`config.mk`:
```
export PLATFORM = asap7
export DESIGN_NAME = mod_recombine_flat
export DESIGN_NICKNAME = d
export VERILOG_FILES = /design/src/rtl/mod_recombine_if.sv /design/src/rtl/mod_recombine.sv /design/src/flat_wrapper.sv
export SDC_FILE = /design/constraint.sdc
export NUM_CORES = 1
export LEC_CHECK = 0
export BUFFER_PORTS_ARGS = -buffer_cell BUFx2_ASAP7_75t_R
export CAP_MARGIN = 20
export CELL_PAD_IN_SITES_DETAIL_PLACEMENT = 0
export CELL_PAD_IN_SITES_GLOBAL_PLACEMENT = 1
export CORE_ASPECT_RATIO = 1.2
export CORE_MARGIN = 1
export CORE_UTILIZATION = 53
export CORNER = TC
export DETAILED_ROUTE_END_ITERATION = 10
export HOLD_SLACK_MARGIN = 10.0
export PLACE_DENSITY = 0.91
export SYNTH_ARGS = -nofsm -noshare
export SYNTH_HDL_FRONTEND = slang
export SYNTH_SLANG_ARGS = --single-unit
```
`constraint.sdc`:
```
# times in ps, capacitances in fF
create_clock -name clk -period 1855 [get_ports clk]
set_clock_uncertainty 20 [all_clocks]
set_input_delay 92.75 -clock clk [delete_from_list [all_inputs] [get_ports clk]]
set_output_delay 92.75 -clock clk [all_outputs]
set_load 1 [all_outputs]
```
`src/rtl/mod_recombine_if.sv`:
```
// ---------------------------------------------------------------------------
// mod_recombine_if
//   Handshake and operand bundle for mod_recombine.
//
//   Handshake semantics (both channels):
//     A transfer happens on a rising clk edge where valid=1 and ready=1.
//     The producer holds valid (and its data) until that edge. The consumer
//     may raise or drop ready at will. On the input channel in_ready is the
//     DUT's "idle" flag. On the output channel num/overflow are held stable
//     for as long as out_valid=1.
//
//   Signals:
//     in_valid   master->slave  operand set present
//     in_ready   slave->master  block can accept operands
//     quotient   master->slave  WIDTH-bit quotient operand
//     divider    master->slave  WIDTH-bit divisor operand
//     remainder  master->slave  WIDTH-bit remainder operand
//     out_valid  slave->master  result present
//     out_ready  master->slave  consumer takes result
//     num        slave->master  low WIDTH bits of quotient*divider+remainder
//     overflow   slave->master  full-precision result exceeds 2^WIDTH-1
//     bad_rem    slave->master  remainder >= nonzero divider
//                               (present only with MOD_RECOMBINE_CHECK_EN)
//     state      slave->master  debug view of the controller FSM state
//
//   Optional feature macro: MOD_RECOMBINE_CHECK_EN
// ---------------------------------------------------------------------------
interface mod_recombine_if #(
  parameter int WIDTH = 16
);
  logic             in_valid;
  logic             in_ready;
  logic [WIDTH-1:0] quotient;
  logic [WIDTH-1:0] divider;
  logic [WIDTH-1:0] remainder;
  logic             out_valid;
  logic             out_ready;
  logic [WIDTH-1:0] num;
  logic             overflow;
  logic [1:0]       state;
`ifdef MOD_RECOMBINE_CHECK_EN
  logic             bad_rem;

  modport master (
    output in_valid, quotient, divider, remainder, out_ready,
    input  in_ready, out_valid, num, overflow, bad_rem, state
  );

  modport slave (
    input  in_valid, quotient, divider, remainder, out_ready,
    output in_ready, out_valid, num, overflow, bad_rem, state
  );
`else
  modport master (
    output in_valid, quotient, divider, remainder, out_ready,
    input  in_ready, out_valid, num, overflow, state
  );

  modport slave (
    input  in_valid, quotient, divider, remainder, out_ready,
    output in_ready, out_valid, num, overflow, state
  );
`endif
endinterface

```
`src/rtl/mod_recombine.sv`:
```
// ---------------------------------------------------------------------------
// mod_recombine
//   Recombines a division result: num = quotient*divider + remainder, using a
//   bit-serial shift-and-add multiplier (one quotient bit per cycle, LSB
//   first) followed by a single remainder-add step. The latency from the
//   accept edge to out_valid is fixed at WIDTH+2 cycles, whatever the
//   operand values.
//
//   Ports:
//     clk   rising-edge clock
//     rst   asynchronous active-low reset
//     bus   mod_recombine_if.slave (handshake, operands, result, state)
//
//   Parameter:
//     WIDTH operand and result width in bits (default 16)
//
//   Optional feature macro: MOD_RECOMBINE_CHECK_EN
//     When defined, the block also drives bus.bad_rem. It is computed in the
//     ADD step and is set when divider != 0 and remainder >= divider. It is
//     held alongside num and cleared by reset.
//
//   FSM: IDLE -> MUL (WIDTH cycles) -> ADD -> DONE -> IDLE
// ---------------------------------------------------------------------------
module mod_recombine #(
  parameter int WIDTH = 16
) (
  input  logic           clk,
  input  logic           rst,
  mod_recombine_if.slave bus
);

  // Accumulator is one bit wider than a full product. The maximum
  // q*d + r is 2^(2W) - 2^W, so it never wraps.
  localparam int AW = 2 * WIDTH + 1;
  localparam int CW = (WIDTH > 1) ? $clog2(WIDTH) : 1;
  localparam logic [CW-1:0] LAST_IDX = CW'(WIDTH - 1);

  typedef enum logic [1:0] {
    IDLE = 2'd0,
    MUL  = 2'd1,
    ADD  = 2'd2,
    DONE = 2'd3
  } state_t;

  state_t           state;
  logic [WIDTH-1:0] q_reg;
  logic [WIDTH-1:0] d_reg;
  logic [WIDTH-1:0] r_reg;
  logic [AW-1:0]    acc;
  logic [CW-1:0]    idx;
  logic             in_ready_r;
  logic             out_valid_r;
  logic [WIDTH-1:0] num_r;
  logic             overflow_r;

  // Partial product for the current quotient bit: divider shifted by the
  // bit index.
  logic [AW-1:0] d_shift;
  // Final sum once the remainder is added in the ADD step.
  logic [AW-1:0] sum_rem;

  assign d_shift = {{(AW - WIDTH){1'b0}}, d_reg} << idx;
  assign sum_rem = acc + {{(AW - WIDTH){1'b0}}, r_reg};

`ifdef MOD_RECOMBINE_CHECK_EN
  logic bad_rem_r;
  logic bad_rem_next;

  assign bad_rem_next = (d_reg != '0) && (r_reg >= d_reg);
`endif

  always_ff @(posedge clk or negedge rst) begin
    if (!rst) begin
      state       <= IDLE;
      q_reg       <= '0;
      d_reg       <= '0;
      r_reg       <= '0;
      acc         <= '0;
      idx         <= '0;
      in_ready_r  <= 1'b1;
      out_valid_r <= 1'b0;
      num_r       <= '0;
      overflow_r  <= 1'b0;
`ifdef MOD_RECOMBINE_CHECK_EN
      bad_rem_r   <= 1'b0;
`endif
    end else begin
      case (state)
        IDLE: begin
          // in_ready_r is always 1 in IDLE, so in_valid alone marks an accept.
          if (bus.in_valid) begin
            q_reg      <= bus.quotient;
            d_reg      <= bus.divider;
            r_reg      <= bus.remainder;
            acc        <= '0;
            idx        <= '0;
            in_ready_r <= 1'b0;
            state      <= MUL;
          end
        end

        MUL: begin
          if (q_reg[idx]) begin
            acc <= acc + d_shift;
          end
          if (idx == LAST_IDX) begin
            state <= ADD;
          end else begin
            idx <= idx + 1'b1;
          end
        end

        ADD: begin
          acc        <= sum_rem;
          num_r      <= sum_rem[WIDTH-1:0];
          overflow_r <= |sum_rem[AW-1:WIDTH];
`ifdef MOD_RECOMBINE_CHECK_EN
          bad_rem_r  <= bad_rem_next;
`endif
          state      <= DONE;
        end

        DONE: begin
          // The first DONE cycle lets the freshly loaded result settle in its
          // output registers. out_valid rises on the following edge. This
          // gives the fixed WIDTH+2 latency, and the exit below can never
          // fire before the consumer has seen out_valid.
          if (!out_valid_r) begin
            out_valid_r <= 1'b1;
          end else if (bus.out_ready) begin
            out_valid_r <= 1'b0;
            in_ready_r  <= 1'b1;
            state       <= IDLE;
          end
        end

        default: begin
          state <= IDLE;
        end
      endcase
    end
  end

  assign bus.in_ready  = in_ready_r;
  assign bus.out_valid = out_valid_r;
  assign bus.num       = num_r;
  assign bus.overflow  = overflow_r;
  assign bus.state     = state;
`ifdef MOD_RECOMBINE_CHECK_EN
  assign bus.bad_rem   = bad_rem_r;
`endif

endmodule

```
`src/flat_wrapper.sv`:
```
// flat-port wrapper written by rule: the top's interface ports become plain ports
module mod_recombine_flat 
#(
  parameter int WIDTH = 16
)
  (clk, rst, bus_in_valid, bus_quotient, bus_divider, bus_remainder, bus_out_ready, bus_in_ready, bus_out_valid, bus_num, bus_overflow, bus_state);
  mod_recombine_if #(.WIDTH(WIDTH)) bus_i ();
  input  logic clk;
  input  logic rst;
  input wire logic [$bits(bus_i.in_valid)-1:0] bus_in_valid;
  input wire logic [$bits(bus_i.quotient)-1:0] bus_quotient;
  input wire logic [$bits(bus_i.divider)-1:0] bus_divider;
  input wire logic [$bits(bus_i.remainder)-1:0] bus_remainder;
  input wire logic [$bits(bus_i.out_ready)-1:0] bus_out_ready;
  output wire logic [$bits(bus_i.in_ready)-1:0] bus_in_ready;
  output wire logic [$bits(bus_i.out_valid)-1:0] bus_out_valid;
  output wire logic [$bits(bus_i.num)-1:0] bus_num;
  output wire logic [$bits(bus_i.overflow)-1:0] bus_overflow;
  output wire logic [$bits(bus_i.state)-1:0] bus_state;
  assign bus_i.in_valid = bus_in_valid;
  assign bus_i.quotient = bus_quotient;
  assign bus_i.divider = bus_divider;
  assign bus_i.remainder = bus_remainder;
  assign bus_i.out_ready = bus_out_ready;
  assign bus_in_ready = bus_i.in_ready;
  assign bus_out_valid = bus_i.out_valid;
  assign bus_num = bus_i.num;
  assign bus_overflow = bus_i.overflow;
  assign bus_state = bus_i.state;
  mod_recombine #(.WIDTH(WIDTH)) u_core (.clk(clk), .rst(rst), .bus(bus_i));
endmodule
```
== Word level (Yosys, flattened, before mapping) ==
Cells that the tools add are included.

* Output and inout bits: 21
* Input bits: 52
* Logic and storage cells: 54
* Flip-flop bits (word level): 106

* Shift operators: 1
* Reduce and logical (&&, ||, !) cells: 10
* Add/subtract/negate cells: 3
* Order comparisons: 1
* Muxes and demuxes: 19
* Equality and inequality tests: 10

{| class="wikitable"
|+ Operators by type and width
! operator !! count
|-
| 33-bit one-hot mux with 3 select lines || 1
|-
| 33-bit two-way mux || 2
|-
| 33-bit by 16-bit adder with 33-bit output || 1
|-
| 33-bit adder || 1
|-
| 16-bit by 4-bit left shift with 33-bit output || 1
|-
| 17-bit OR reduction || 1
|-
| 2-bit two-way mux || 4
|-
| 4-bit two-way mux || 2
|-
| 2-bit one-hot mux with 4 select lines || 1
|-
| 4-bit one-hot mux with 2 select lines || 1
|-
| 4-bit AND reduction || 2
|-
| 1-bit two-way mux || 6
|-
| 2-bit by 1-bit inequality test with 1-bit output (second input constant) || 3
|-
| 2-bit inequality test (second input constant) || 3
|-
| 3-bit AND reduction || 2
|-
| 4-bit by 5-bit < comparator with 1-bit output (second input constant) || 1
|-
| 4-bit by 1-bit adder with 4-bit output (second input constant) || 1
|-
| 1-bit binary-select mux with 4-bit select || 1
|-
| 2-bit == test (second input constant) || 2
|-
| 4-bit == test (second input constant) || 1
|-
| 2-bit nonzero test || 2
|-
| 3-bit nonzero test || 1
|-
| 2-bit by 1-bit == test with 1-bit output (second input constant) || 1
|-
| 2-bit logical NOT || 1
|-
| 2 further kinds || 2
|}

== Logic depth before layout (Yosys ltp) ==
Gate-level depths: netlist of the first run.

* Depth after elaboration: 4
* Depth in mapped cells: 18
* Gate-level depth less buffers: 16

== Worst setup path before layout of the first run ==
Ideal clock, no wire load.

* Kind: register -> register
* Start: reg u_core.idx[1]
* End: reg u_core.acc[14]
* Cell stages (with the launch flop): 19
* Slack: 1247.3 ps
* Library setup time: 8.7 ps
* Data arrival time: 579.1 ps
* Required time: 1826.3 ps
* Period minus slack after synthesis: 607.7 ps
* Path through: DFFASRHQNx1 -> BUFx6f -> AND3x1 -> OA211x2 -> BUFx2 -> FAx1 -> INVx1 -> AND4x1 -> OR3x1 -> AOI22x1 -> AO21x1 -> AO211x2 -> AND4x1 -> AO21x1 -> OA21x2 -> XNOR2x2 -> AND3x1 -> OA21x2 -> AO221x1

* Longest elaborated chain between the ends: 4
* Elaborated cells on any way between the ends: 8

{| class="wikitable"
|+ Ends and longest elaborated chain
! element !! line !! source
|-
| start, declared || mod_recombine.sv:50 || <nowiki>logic [CW-1:0] idx;</nowiki>
|-
| start signal, assigned || mod_recombine.sv:109 || <nowiki>idx <= idx + 1'b1;</nowiki>
|-
| 16-bit by 4-bit left shift with 33-bit output / 1-bit binary-select mux with 4-bit select (equally long branches) || mod_recombine.sv:62, mod_recombine.sv:103 ||
|-
| 33-bit adder / 1-bit two-way mux (equally long branches) || mod_recombine.sv:104, mod_recombine.sv:103 ||
|-
| 33-bit two-way mux / 2-bit by 1-bit inequality test with 1-bit output (equally long branches) || -- ||
|-
| 33-bit one-hot mux with 3 select lines / 3-bit AND reduction (equally long branches) || -- ||
|-
| end signal, assigned || mod_recombine.sv:104 || <nowiki>acc <= acc + d_shift;</nowiki>
|-
| end signal, assigned || mod_recombine.sv:114 || <nowiki>acc <= sum_rem;</nowiki>
|-
| end, declared || mod_recombine.sv:49 || <nowiki>logic [AW-1:0] acc;</nowiki>
|}

Parallel ways exist; a longest one is shown, timed or not. The select of a mux whose other input is x is not followed.
A chain may end at the register's enable or synchronous reset.

== Final worst setup path of the first run ==
* Start: reg u_core.idx[1]
* End: reg u_core.acc[30]

The elaborated chain is that of the path after synthesis.

==> run summary, run 1 <==
The cell that appears most often on the critical path is AO21x1_ASAP7_75t_R. The detailed router finished its first iteration with 378 violations. The placer's final routability congestion estimate came out at 0.631. The number of flip-flops in the largest register came out at 33. The shortest period the worst path allows came out at 728 ps. The compound-cell area share of the yosys netlist came out at 30.9%. The cell count of the worst reg-to-reg path is 17. The post-route setup TNS came out at 0 ps. The vertical die dimension came out at 20.7 µm. Counting every sink on the clock net gives 106. The largest fanout on the critical path is 65. In this run the worst hold path is classified as in -> reg. The standard cell core area is 285 µm². The TritonCTS buffer count came out at 9.

The slack of the critical path came out at 1127 ps. Pin placement for this block handled 73 I/O pins. The worst hold-check slack came out at 16.0 ps. The die footprint came out at 362 µm². The largest net degree at the start of global routing came out at 102. In this run the remaining antenna-violating nets after routing total 0.

Of the cells placed in the final design, the portion with a size suffix greater than 1 is 35.1%. The tool flagged a number of max-cap violations equal to 0. The total of buffers placed on input and output ports came out at 72. The total of hold buffers inserted after clock tree synthesis came out at 0. The nature of the critical path startpoint is a flop. For the pin with the worst max-slew slack, the measured transition is 361 ps. The tree is rooted in a BUFx4_ASAP7_75t_R.

The final setup violation count came out at 0. The H-tree generated during clock tree synthesis spans 3 levels. The endpoint identified for the worst register-to-register timing path is u_core.acc[30]$_DFFE_PN0P_. Global routing finished with a remaining overflow of 0. STA classifies the critical path endpoint as a flop. Dividing the final minimum period by the clock period gives 39.2%.

In the routed design, unresolved DRC markers number 0. The final layout contains routed wiring with a total length of 3.38 mm. The category of the critical setup timing path is reg -> reg. In this run the tightest slew margin relative to its limit is -12.8%.

The final max-slew violation count is 60. The proportion of register bits with asynchronous set or reset after synthesis is 100%. After the last flow step, the layout net total stands at 1387. The number of register bits inferred by synthesis came out at 106.

For this run, the leading register cell type out of synthesis is DFFASRHQNx1_ASAP7_75t_R. The initial core utilization came out at 54.0%. The source-to-sink clock delay at the later pin of the worst-skew pair came out at 71 ps. The source of the critical timing path is u_core.idx[1]$_DFFE_PN0P_.

The area growth from synthesis to layout is 6.44%. The global-route wire length before repair came out at 5.31 mm. The mean routed wirelength per cell came out at 2.29 µm. The number of distinct library cell variants in the gate-level netlist after synthesis came out at 47. Summing every instance area after synthesis gives 154 µm². Timing analysis after detailed placement gives a worst setup slack of 1138 ps.

The overall fraction of global-route tracks in use is 11.3%. The instance count along the most critical hold path came out at 2. The area share of and/or/nand/nor cells after synthesis came out at 24.9%. The final reports fail on slew limit. Summing the sequential cell areas from Yosys gives 26.2% of the chip area. Among all stages on the critical path, the largest delay is contributed by DFFASRHQNx1_ASAP7_75t_R. The number of diodes added for antenna fixing came out at 0. After detailed routing, the number of vias per cell comes to 7.93.

The synthesized instance count came out at 1220. The horizontal die dimension came out at 17.5 µm. The slack of the worst reg-to-reg path came out at 1127 ps. Counting flops per register, the top entry is u_core.acc.

The count of endpoints failing hold in the final timing report came to 0. Post-CTS timing repair inserted 0 buffers for setup. The maximum clock path buffer count came out at 2. The critical path goes through BUFx3 -> AND3x1 -> OA211x2 -> FAx1 -> INVx1 -> AND4x1 -> OR3x1 -> AOI22x1 -> AO21x1 -> AO211x2 -> AND4x1 -> AO21x1 -> OAI21x1 -> AO21x1 -> AO21x1 -> AO32x1 -> OR2x2. Gates resized during post-CTS repair numbered 0. The synthesized netlist devotes 8.16% of its cell area to XOR and XNOR gates. The dominant combinational cell family by area after synthesis is compound AO/OA/AOI/OAI gates. At the worst endpoint, the arrival time is 776 ps.

TritonCTS built the clock tree. The run finished, with violations left. The routed layout has 11695 vias. The data required time of the worst path came out at 1903 ps. In this run the worst setup path terminates at u_core.acc[30]$_DFFE_PN0P_. The iteration count of the initial detailed-routing pass is 4.

The mean instance size in the synthesized netlist is 0.126 µm². The clock transition time at the flip-flop clock pins of the worst setup and hold paths came out at 33 ps. In this design, the stage delay of the slowest critical-path cell is 107 ps. In this run the critical register-to-register path is launched from u_core.idx[1]$_DFFE_PN0P_.

Derived from the worst setup path, the maximum achievable clock frequency is 1370 MHz. The final core utilization came out at 57.5%. The row count is 68. The number of warning messages in the yosys log is 1.

The detailed placer's ending HPWL came out at 2.63 mm. The number of global-route vias before repair came out at 10405. The synthesized netlist devotes 2.91% of its cell area to adder and majority cells. Setup repair after global routing left no endpoint under its margin.
## layer usage
| metal | up-vias | global-route usage [%] | routed length (µm) |
|---|---|---|---|
| M5 | 0 | 2.02 | 62 |
| M6 | 0 | 0 | 0 |
| M3 | 689 | 23.7 | 1760 |
| M4 | 56 | 2.22 | 294 |
| M7 | - | 0 | 0 |
| M2 | 6517 | 26.7 | 1260 |
| M1 | 4433 | - | - |
## cell families (layout without fill, tap and decap cells)
family / after synthesis / in the layout
other: 1 / 106
buffers and inverters: 175 / 188
DFF: 106 / 106
and+or+nand+nor: 414 / 414
xor gates and xnor gates: 78 / 78
AOI/OAI and AO/OA: 413 / 413
adders and majority gates: 33 / 33
## stage by stage
step	area, µm²	std cells
global placement	162	1458
finish	164	1474
floorplan	158	1325
CTS	164	1474
detailed placement	162	1458
global route	164	1474
## synthesized netlist by cell type (12+ instances only)
cell type	count	area (µm²)
AND4x1_ASAP7_75t_R	17	1.74
AND2x2_ASAP7_75t_R	69	6.04
OA211x2_ASAP7_75t_R	55	6.42
AND3x1_ASAP7_75t_R	31	2.71
AO221x1_ASAP7_75t_R	17	2.48
BUFx2_ASAP7_75t_R	72	5.25
DFFASRHQNx1_ASAP7_75t_R	106	40.2
AO22x1_ASAP7_75t_R	14	1.84
NAND2x1_ASAP7_75t_R	68	5.95
OR4x1_ASAP7_75t_R	24	2.45
AO21x1_ASAP7_75t_R	129	11.3
AOI21x1_ASAP7_75t_R	29	3.38
XOR2x2_ASAP7_75t_R	21	3.37
XNOR2x2_ASAP7_75t_R	55	8.82
NOR2x1_ASAP7_75t_R	86	7.52
OR3x1_ASAP7_75t_R	55	4.81
OAI21x1_ASAP7_75t_R	33	3.85
OA21x2_ASAP7_75t_R	74	7.55
OR2x2_ASAP7_75t_R	39	3.41
MAJx2_ASAP7_75t_R	31	4.07
INVx1_ASAP7_75t_R	90	3.94
AO32x1_ASAP7_75t_R	12	1.40
## cells in the final DEF (no fill, tap or decap), types with 5 or more instances in the layout
master                   count
TIEHIx1_ASAP7_75t_R        106
AND2x2_ASAP7_75t_R          69
AND3x1_ASAP7_75t_R          31
XNOR2x2_ASAP7_75t_R         55
OAI21x1_ASAP7_75t_R         33
OR2x2_ASAP7_75t_R           39
AO22x1_ASAP7_75t_R          14
OA21x2_ASAP7_75t_R          74
OAI22x1_ASAP7_75t_R          6
AOI211x1_ASAP7_75t_R         8
BUFx2_ASAP7_75t_R           73
AO211x2_ASAP7_75t_R          7
NAND2x1_ASAP7_75t_R         68
DFFASRHQNx1_ASAP7_75t_R    106
INVx1_ASAP7_75t_R           90
NOR2x1_ASAP7_75t_R          86
AND4x1_ASAP7_75t_R          17
NOR3x1_ASAP7_75t_R          10
AO31x2_ASAP7_75t_R           5
AOI21x1_ASAP7_75t_R         29
AO32x1_ASAP7_75t_R          12
AOI22x1_ASAP7_75t_R          7
OR4x1_ASAP7_75t_R           24
AO221x1_ASAP7_75t_R         17
AOI221x1_ASAP7_75t_R         6
MAJx2_ASAP7_75t_R           31
OA22x2_ASAP7_75t_R           5
OA211x2_ASAP7_75t_R         55
XOR2x2_ASAP7_75t_R          21
BUFx4_ASAP7_75t_R            9
BUFx3_ASAP7_75t_R            8
AO21x1_ASAP7_75t_R         129
OR3x1_ASAP7_75t_R           55
## layout make-up
cell class	count	area (µm²)
tie	106	4.64
sequential	106	40.2
fill	1579	121
tap	136	3.97
multi-input combinational	938	103
timing repair buffer	80	6.08
clock inverter	4	0.612
clock buffer	12	1.27
inverter	92	4.11
## worst max-delay path, delay by kind of cell, from the launching register on
family	cells	cell delay (ps)
buf+inv	2	120
compound gates	9	262
fa+ha+maj	1	42
simple gates	5	155
flops	1	107
## worst min-delay path by stage
stage,end,slack [ps],start
after floorplan,u_core.bus.num[12]$_DFFE_PN0P_,35,u_core.bus.num[12]$_DFFE_PN0P_
after detailed placement,u_core.bus.num[13]$_DFFE_PN0P_,37,u_core.bus.num[13]$_DFFE_PN0P_
after global placement,u_core.bus.num[13]$_DFFE_PN0P_,37,u_core.bus.num[13]$_DFFE_PN0P_
final,u_core.r_reg[8]$_DFFE_PN0P_,16,bus_remainder[8]
after global routing,u_core.r_reg[14]$_DFFE_PN0P_,10,bus_remainder[14]
after CTS,u_core.q_reg[13]$_DFFE_PN0P_,12,bus_quotient[13]
Power of run 1 is left out: the tool's default activity adds up to more than one toggle a clock period on the data nets, which glitch-free logic cannot reach.
==> inputs of run 2 (changes only) <==
--- a/config.mk
+++ b/config.mk
@@ -5,17 +5,18 @@
 export SDC_FILE = /design/constraint.sdc
 export NUM_CORES = 1
 export LEC_CHECK = 0
+export ABC_AREA = 1
 export BUFFER_PORTS_ARGS = -buffer_cell BUFx2_ASAP7_75t_R
 export CAP_MARGIN = 20
 export CELL_PAD_IN_SITES_DETAIL_PLACEMENT = 0
 export CELL_PAD_IN_SITES_GLOBAL_PLACEMENT = 1
 export CORE_ASPECT_RATIO = 1.2
 export CORE_MARGIN = 1
-export CORE_UTILIZATION = 53
+export CORE_UTILIZATION = 45
 export CORNER = TC
 export DETAILED_ROUTE_END_ITERATION = 10
 export HOLD_SLACK_MARGIN = 10.0
-export PLACE_DENSITY = 0.91
+export PLACE_DENSITY = 0.83
 export SYNTH_ARGS = -nofsm -noshare
 export SYNTH_HDL_FRONTEND = slang
 export SYNTH_SLANG_ARGS = --single-unit
==> constraint.sdc (replaced) <==
# times in ps, capacitances in fF
create_clock -name clk -period 630 [get_ports clk]
set_clock_uncertainty 20 [all_clocks]
set_input_delay 31.5 -clock clk [delete_from_list [all_inputs] [get_ports clk]]
set_output_delay 31.5 -clock clk [all_outputs]
set_load 1 [all_outputs]
==> run 2 against run 1 <==
The run now ends clean. Cell count is 48% higher. Maximum frequency is 25% higher. Routed wire length is 44% higher. Sequential share of layout area is 6.4 points lower. Highest routed layer unchanged. Final area is 36% higher.
==> run summary, run 2 <==
The worst setup path is captured at a flop. For this run, the detailed router's first-pass iteration total came to 4. The final-stage net count came out at 2066. The source-to-sink clock delay at the later pin of the worst-skew pair is 62 ps.

The portion of synthesized cell area occupied by the leading cell type came out at 20.2%. The arrival time of data at the critical path endpoint came out at 604 ps. The cell with the most instances on the worst path is NOR2x1_ASAP7_75t_R. The largest net degree at the start of global routing came out at 66. The initial core utilization came out at 45.3%. The share of synthesized area occupied by flip-flops and latches came out at 20.2%. In the layout the commonest cells are AOI21x1_ASAP7_75t_R, NOR2x1_ASAP7_75t_R, OAI21x1_ASAP7_75t_R.

Across all setup checks in the final design, the least slack found is 48.9 ps. The vias after detailed routing is 15919. The total of buffers placed on input and output ports came out at 72. The number of DRC markers in iteration 0 came out at 191. The standard cell core area came out at 440 µm². The die is 25.1 µm tall. The maximum clock path buffer count came out at 2.

In this run the critical register-to-register path is launched from u_core.idx[0]$_DFFE_PN0P_. Summed over all layers, the global routing overflow is 0. Averaged over all synthesized cells, the footprint is 0.114 µm².

The global-route wire length before repair came out at 7.58 mm. The kind of cell with the highest combined delay along the critical path is simple AND/OR/NAND/NOR gates. The overall fraction of global-route tracks in use came out at 11.3%. Traced cell by cell, the critical path runs through BUFx6f -> NOR2x1 -> OAI21x1 -> NOR2x1 -> NOR2x2 -> INVx1 -> AOI21x1 -> NOR2x1 -> NAND2x2 -> NOR2x1 -> NAND2x1 -> INVx1 -> NAND2x1 -> AOI21x1 -> OAI21x1 -> NAND3x1 -> AOI21x1. The most numerous cell in the Yosys netlist is AOI21x1_ASAP7_75t_R. The number of gates resized after cts is 0. The number of global-route vias before repair was 14440. The horizontal die dimension came out at 21.2 µm. In the synthesized netlist the dominant register cell turns out to be DFFASRHQNx1_ASAP7_75t_R. The synthesized instance count is 1747.

The number of flip-flops in the largest register came out at 33. In the routed design, unresolved DRC markers number 0. The clock sink count is 106. On the critical path, the stage with the largest delay is an instance of DFFASRHQNx1_ASAP7_75t_R. The relative max-transition margin came out at 25.7%. The tool flagged a number of max-cap violations equal to 0. The H-tree depth came out at 3. The wire length reported by the detailed router came out at 4.85 mm. The final setup violation count came out at 0. The final max-slew violation count came out at 0. The die footprint came out at 531 µm². The delay of the slowest critical-path stage came out at 95 ps.

The multi-input combinational cell area is 140 µm². By startpoint and endpoint, the worst setup path is classified as reg -> reg. The final antenna-violating net count is 0.

After floorplanning, the core was divided into 85 placement rows. The post-synthesis cell type with the largest combined area is DFFASRHQNx1_ASAP7_75t_R. The register name with the most flops is u_core.acc. Clock tree synthesis selected as its root buffer the cell BUFx8_ASAP7_75t_R.

The largest fanout on the critical path is 33. Cells fill 50.4% of the core in the end. The layout overhead on the synthesized area is 11.2%.

Setup repair after global routing left no endpoint under its margin. Yosys attributes the largest share of cell area to DFFASRHQNx1_ASAP7_75t_R, AOI21x1_ASAP7_75t_R, OAI21x1_ASAP7_75t_R, NOR2x1_ASAP7_75t_R, NAND2x1_ASAP7_75t_R. Detailed placement ended at an HPWL of 3.96 mm. The boundary pin count is 73. The flow ran to the end, and the final reports show no timing, DRC or antenna violations. The post-route setup TNS is 0 ps.

The count of endpoints failing hold in the final timing report came out at 0. The data required time of the worst path came out at 653 ps. The storage element area is 40.2 µm².

In this run the number of cells on the critical path is 17. At the end of routability-driven placement, the weighted congestion stood at 0.622. The number of diodes added for antenna fixing came out at 0. The shortest period the worst path allows is 581 ps. The leading cell type in the layout, fill and taps excluded is AOI21x1_ASAP7_75t_R. The post-CTS setup-driven buffer insertion count came out at 0.

The type of the worst min-delay path is in -> reg. TritonCTS built the clock tree. Tracing the worst setup path back leads to its startpoint at u_core.idx[0]$_DFFE_PN0P_. The mean number of vias per cell came out at 7.28. The number of distinct library cell variants in the gate-level netlist after synthesis came out at 41. The maximum achievable frequency is 1720 MHz. The worst slack at placement is 62.7 ps. Counting cells, the worst reg-to-reg path comes to 17. The number of register bits inferred by synthesis came out at 106. The TritonCTS buffer count is 9. Counting flops with an async set or reset pin after synthesis yields a share of 100%. The clock transition time at the flip-flop clock pins of the worst setup and hold paths is 22 ps. Dividing the detail-routed wire length by the instance count gives 2.22 µm.

In the final layout, the share of cells above drive strength 1 is 21.5%. The slew at the pin closest to its max-slew limit came out at 238 ps. In the finished design, the share of the clock period the worst path needs comes to 92.2%. The commonest cells after synthesis are AOI21x1_ASAP7_75t_R, NOR2x1_ASAP7_75t_R, OAI21x1_ASAP7_75t_R.

The worst setup path is launched from a flop. The filler cell count in the final layout is 2411. The number of buffers and inverters on the critical path is 3. The post-synth design cell area is 199 µm². The number of warning messages in the yosys log is 1. Along the worst hold path, the cell count comes to 5.

The worst hold-check slack came out at 17.9 ps. The startpoint identified for the worst hold timing path is bus_divider[11].
-- run 2: cell count changes after synthesis, sizes merged, moves of 31 or more --
cell,before,now
AOI21,29,263
XNOR2,55,9
NAND2,70,164
OR2,39,8
OR3,55,16
OA211,55,1
INV,92,220
OA21,74,28
NOR2,88,263
OAI21,33,245
-- run 2: metal layers --
metal	up-vias	global-route usage, %	wire length (µm)
M2	8913	25.3	1800
M5	0	2.28	110
M7	-	0	0
M3	783	25.1	2630
M4	73	1.46	311
M1	6150	-	-
M6	0	0	0
-- run 2: kinds of logic after synthesis --
logic type	synth area share [%]
other	0.0219
adder cells (fa/ha/maj)	0.271
flip-flops	20.2
buffers and inverters	9.74
XOR/XNOR	4.02
AO/OA/AOI/OAI	38.7
AND/OR/NAND/NOR	27.1
-- run 2: cell type report --
cell class,instances,area share [%]
multi-input cells,1316,63.0
repair buffers,253,8.75
flip-flops and latches,106,18.1
inverters,220,4.43
clock buffers,10,0.789
tie cells,106,2.09
well taps,170,2.24
clock inverters,6,0.579
-- run 2: what timing repair did --
action                                  4_1_cts  5_1_grt
hold buffers                                151        1
hold endpoints to repair                     99        2
endpoints found under the setup margin        0        0
-- run 2: worst paths after layout --
| kind | slack [ps] | end |
|---|---|---|
| max | 49 | u_core.acc[29]$_DFFE_PN0P_ |
| min | 18 | u_core.d_reg[11]$_DFFE_PN0P_ |
| max reg2reg | 49 | u_core.acc[29]$_DFFE_PN0P_ |
| min reg2reg | 36 | u_core.bus.num[9]$_DFFE_PN0P_ |
| max in group asynchronous | 465 | u_core.acc[23]$_DFFE_PN0P_ |
| min in group asynchronous | 22 | u_core.r_reg[7]$_DFFE_PN0P_ |
-- run 2: stage by stage --
step                area (µm²)  instances
floorplan                  204       1852
global placement           208       2019
detailed placement         208       2019
CTS                        222       2186
global route               222       2187
finish                     222       2187
-- run 2: worst min-delay path, delay by kind of cell --
kind            cells  cell delay, ps
compound gates      1              19
buf+inv             4              66
Power of run 2 is left out for the same reason.
==> inputs of run 3 (changes only) <==
--- a/config.mk
+++ b/config.mk
@@ -5,7 +5,6 @@
 export SDC_FILE = /design/constraint.sdc
 export NUM_CORES = 1
 export LEC_CHECK = 0
-export ABC_AREA = 1
 export BUFFER_PORTS_ARGS = -buffer_cell BUFx2_ASAP7_75t_R
 export CAP_MARGIN = 20
 export CELL_PAD_IN_SITES_DETAIL_PLACEMENT = 0
==> run 3 against run 2 <==
Core utilization is 3.7 points higher. Worst setup slack lost 26 ps. Critical path type unchanged. Via count shrank 19%. Critical endpoint unchanged. Routed wire length fell by 22%. Hold slack worse by 6.6 ps. Final area fell by 18%. Cell count down 22%. Sequential cell count did not move. Sequential share of layout area increased by 4.0 points. Die area down 21%. Critical path depth fell by 4.
==> run summary, run 3 (synthesis gave the netlist of run 1 again) <==
The M3 capacity usage during global routing is 23.9%. Setup total negative slack on the finished layout was measured at 0 ps. The number of flip-flops in the largest register came out at 33. The layout overhead on the synthesized area came out at 18.1%. Setup repair after global routing left no endpoint under its margin. The clock sink count is 106.

The clock tree synthesis step divided the H-tree into 3 levels. Detailed routing inserted a total of 12895 vias. Wires add up to 3.77 mm. The final-stage net count came out at 1611. The number of maximum-capacitance constraint violations is 0. The register name with the most flops is u_core.acc. Global routing consumed, over all layers together, 10.7% of the routing resources. The min-delay analysis places its worst path in the category in -> async.

The die covers 420 µm². The number of DRC markers in iteration 0 came out at 391. The library cell used most frequently in the layout, excluding fill and tap cells, is BUFx2_ASAP7_75t_R. Of the available clock period, the critical path in the final layout requires 96.4%. M2 is the most crowded layer. The number of gates resized after cts is 0. The number of remaining DRC errors came out at 0. The worst hold-check slack is 11.4 ps. The root buffer cell chosen for the clock tree is BUFx4_ASAP7_75t_R. The clock transition time at the flip-flop clock pins of the worst setup and hold paths is 38 ps. TritonCTS built the clock tree.

Once detail routing completed, the nets flagged for antenna violations numbered 0. In the global route stage, M4 resource usage came out at 1.79%. The global-route wire length before repair is 5.87 mm. The HPWL after detailed placement is 2.83 mm. The worst setup path is of the reg -> reg kind. The M2 usage in global routing is 24.0%. The final max-slew violation count came out at 0. The filler cell count in the final layout is 1750. The mean routed wirelength per cell is 2.21 µm. The nature of the critical path startpoint is a flop. Leaving out fill and tap cells, the most frequent cells in the layout are BUFx2_ASAP7_75t_R, AO21x1_ASAP7_75t_R, DFFASRHQNx1_ASAP7_75t_R, TIEHIx1_ASAP7_75t_R, INVx1_ASAP7_75t_R. Counting the buffers created by CTS gives 9. In this run the vertical extent of the chip is 22.2 µm.

The number of global-route vias before repair is 11399. Along the worst path, the maximum fanout reaches 19. The boundary pin count is 73. The largest net degree at the start of global routing came out at 70. The longest clock path from root to sink contains 2 buffers. The flow ran to the end, and the final reports show no timing, DRC or antenna violations. The source-to-sink clock delay at the later pin of the worst-skew pair came out at 74 ps. The final global-route overflow total is 0.

The mean number of vias per cell came out at 7.54. The data required time of the worst path came out at 661 ps. The multi-input combinational cell area came out at 103 µm². The shortest period the worst path allows came out at 607 ps. Routability-driven placement finished with a final weighted congestion of 0.605. In this run the horizontal extent of the chip is 18.9 µm. The kind of capture point of the worst setup path is a flop. The arrival time of data at the critical path endpoint is 638 ps. The maximum achievable frequency came out at 1650 MHz.

The iteration count of the initial detailed-routing pass is 6. The share of final-layout standard cells stronger than drive strength 1 came out at 44.4%. The storage element area is 40.2 µm². The row count came out at 74. The standard cell core area is 336 µm². The number of diodes added for antenna fixing came out at 0. The slew at the pin closest to its max-slew limit came out at 209 ps. In this run the tool buffered the top-level ports with 72 buffer cells.

The relative max-transition margin came out at 34.8%. The final setup violation count came out at 0. The count of endpoints failing hold in the final timing report is 0. The initial utilization of the core area, before any placement, comes to 45.8%.
[run 3: layout make-up]
cell class | count | area share [%]
clock buffer | 10 | 0.546
clock inverter | 6 | 0.819
inverter | 92 | 2.27
multi-input combinational | 938 | 56.6
sequential | 106 | 22.1
tap | 148 | 2.38
tie | 106 | 2.55
timing repair buffer | 304 | 12.7
[run 3: timing repair]
item / CTS / global route
setup buffers: 0 / 0
hold buffers: 203 / 0
setup endpoints to repair: 0 / 0
endpoints found under the hold margin: 90 / 0
[run 3: through the flow]
| stage | cell area, µm² | setup slack [ps] | cells | utilization [%] |
|---|---|---|---|---|
| 2_1_floorplan | 158 | 22.3 | 1325 | - |
| 3_3_place_gp | 164 | 41.0 | 1491 | 48.9 |
| 3_5_place_dp | 164 | 36.3 | 1491 | 48.9 |
| 4_1_cts | 181 | 29.2 | 1710 | 54.1 |
| 5_1_grt | 181 | 9.75 | 1710 | 54.1 |
| 6_report | 181 | 22.9 | 1710 | 54.1 |
[run 3: layer usage]
metal	routed length, µm	share of wire (%)	vias to the layer above
M1	-	-	4880
M2	1420	38	7209
M3	2000	53	740
M4	292	7.7	66
M5	69	1.8	0
M6	0	0	0
M7	0	0	-
[run 3: path summary, 6_finish.rpt]
| path | slack, ps | to | cells after the start | from |
|---|---|---|---|---|
| worst max-delay path | 23 | u_core.acc[29]$_DFFE_PN0P_ | 13 | u_core.idx[2]$_DFFE_PN0P_ |
| worst min-delay path | 11 | u_core.acc[1]$_DFFE_PN0P_ | 6 | rst |
| worst max register to register | 23 | u_core.acc[29]$_DFFE_PN0P_ | 13 | u_core.idx[2]$_DFFE_PN0P_ |
| worst min register to register | 36 | u_core.bus.num[3]$_DFFE_PN0P_ | 1 | u_core.bus.num[3]$_DFFE_PN0P_ |
| max in group asynchronous | 465 | u_core.bus.in_ready$_DFFE_PN1P_ | 6 | rst |
| min in group clk | 15 | u_core.bus.state[0]$_DFFE_PN0P_ | 5 | bus_in_valid |
[run 3: worst max-delay path, stage by stage, from the launching register on]
cell,delay (ps)
DFFASRHQNx1_ASAP7_75t_R,94
BUFx3_ASAP7_75t_R,48
OA211x2_ASAP7_75t_R,49
OR3x1_ASAP7_75t_R,39
AO32x1_ASAP7_75t_R,42
AO221x1_ASAP7_75t_R,47
OR4x1_ASAP7_75t_R,41
OR5x1_ASAP7_75t_R,46
OA21x2_ASAP7_75t_R,28
NAND2x2_ASAP7_75t_R,15
AO221x1_ASAP7_75t_R,33
XNOR2x2_ASAP7_75t_R,38
OA21x2_ASAP7_75t_R,26
OAI22x1_ASAP7_75t_R,12
Power of run 3 is left out for the same reason.
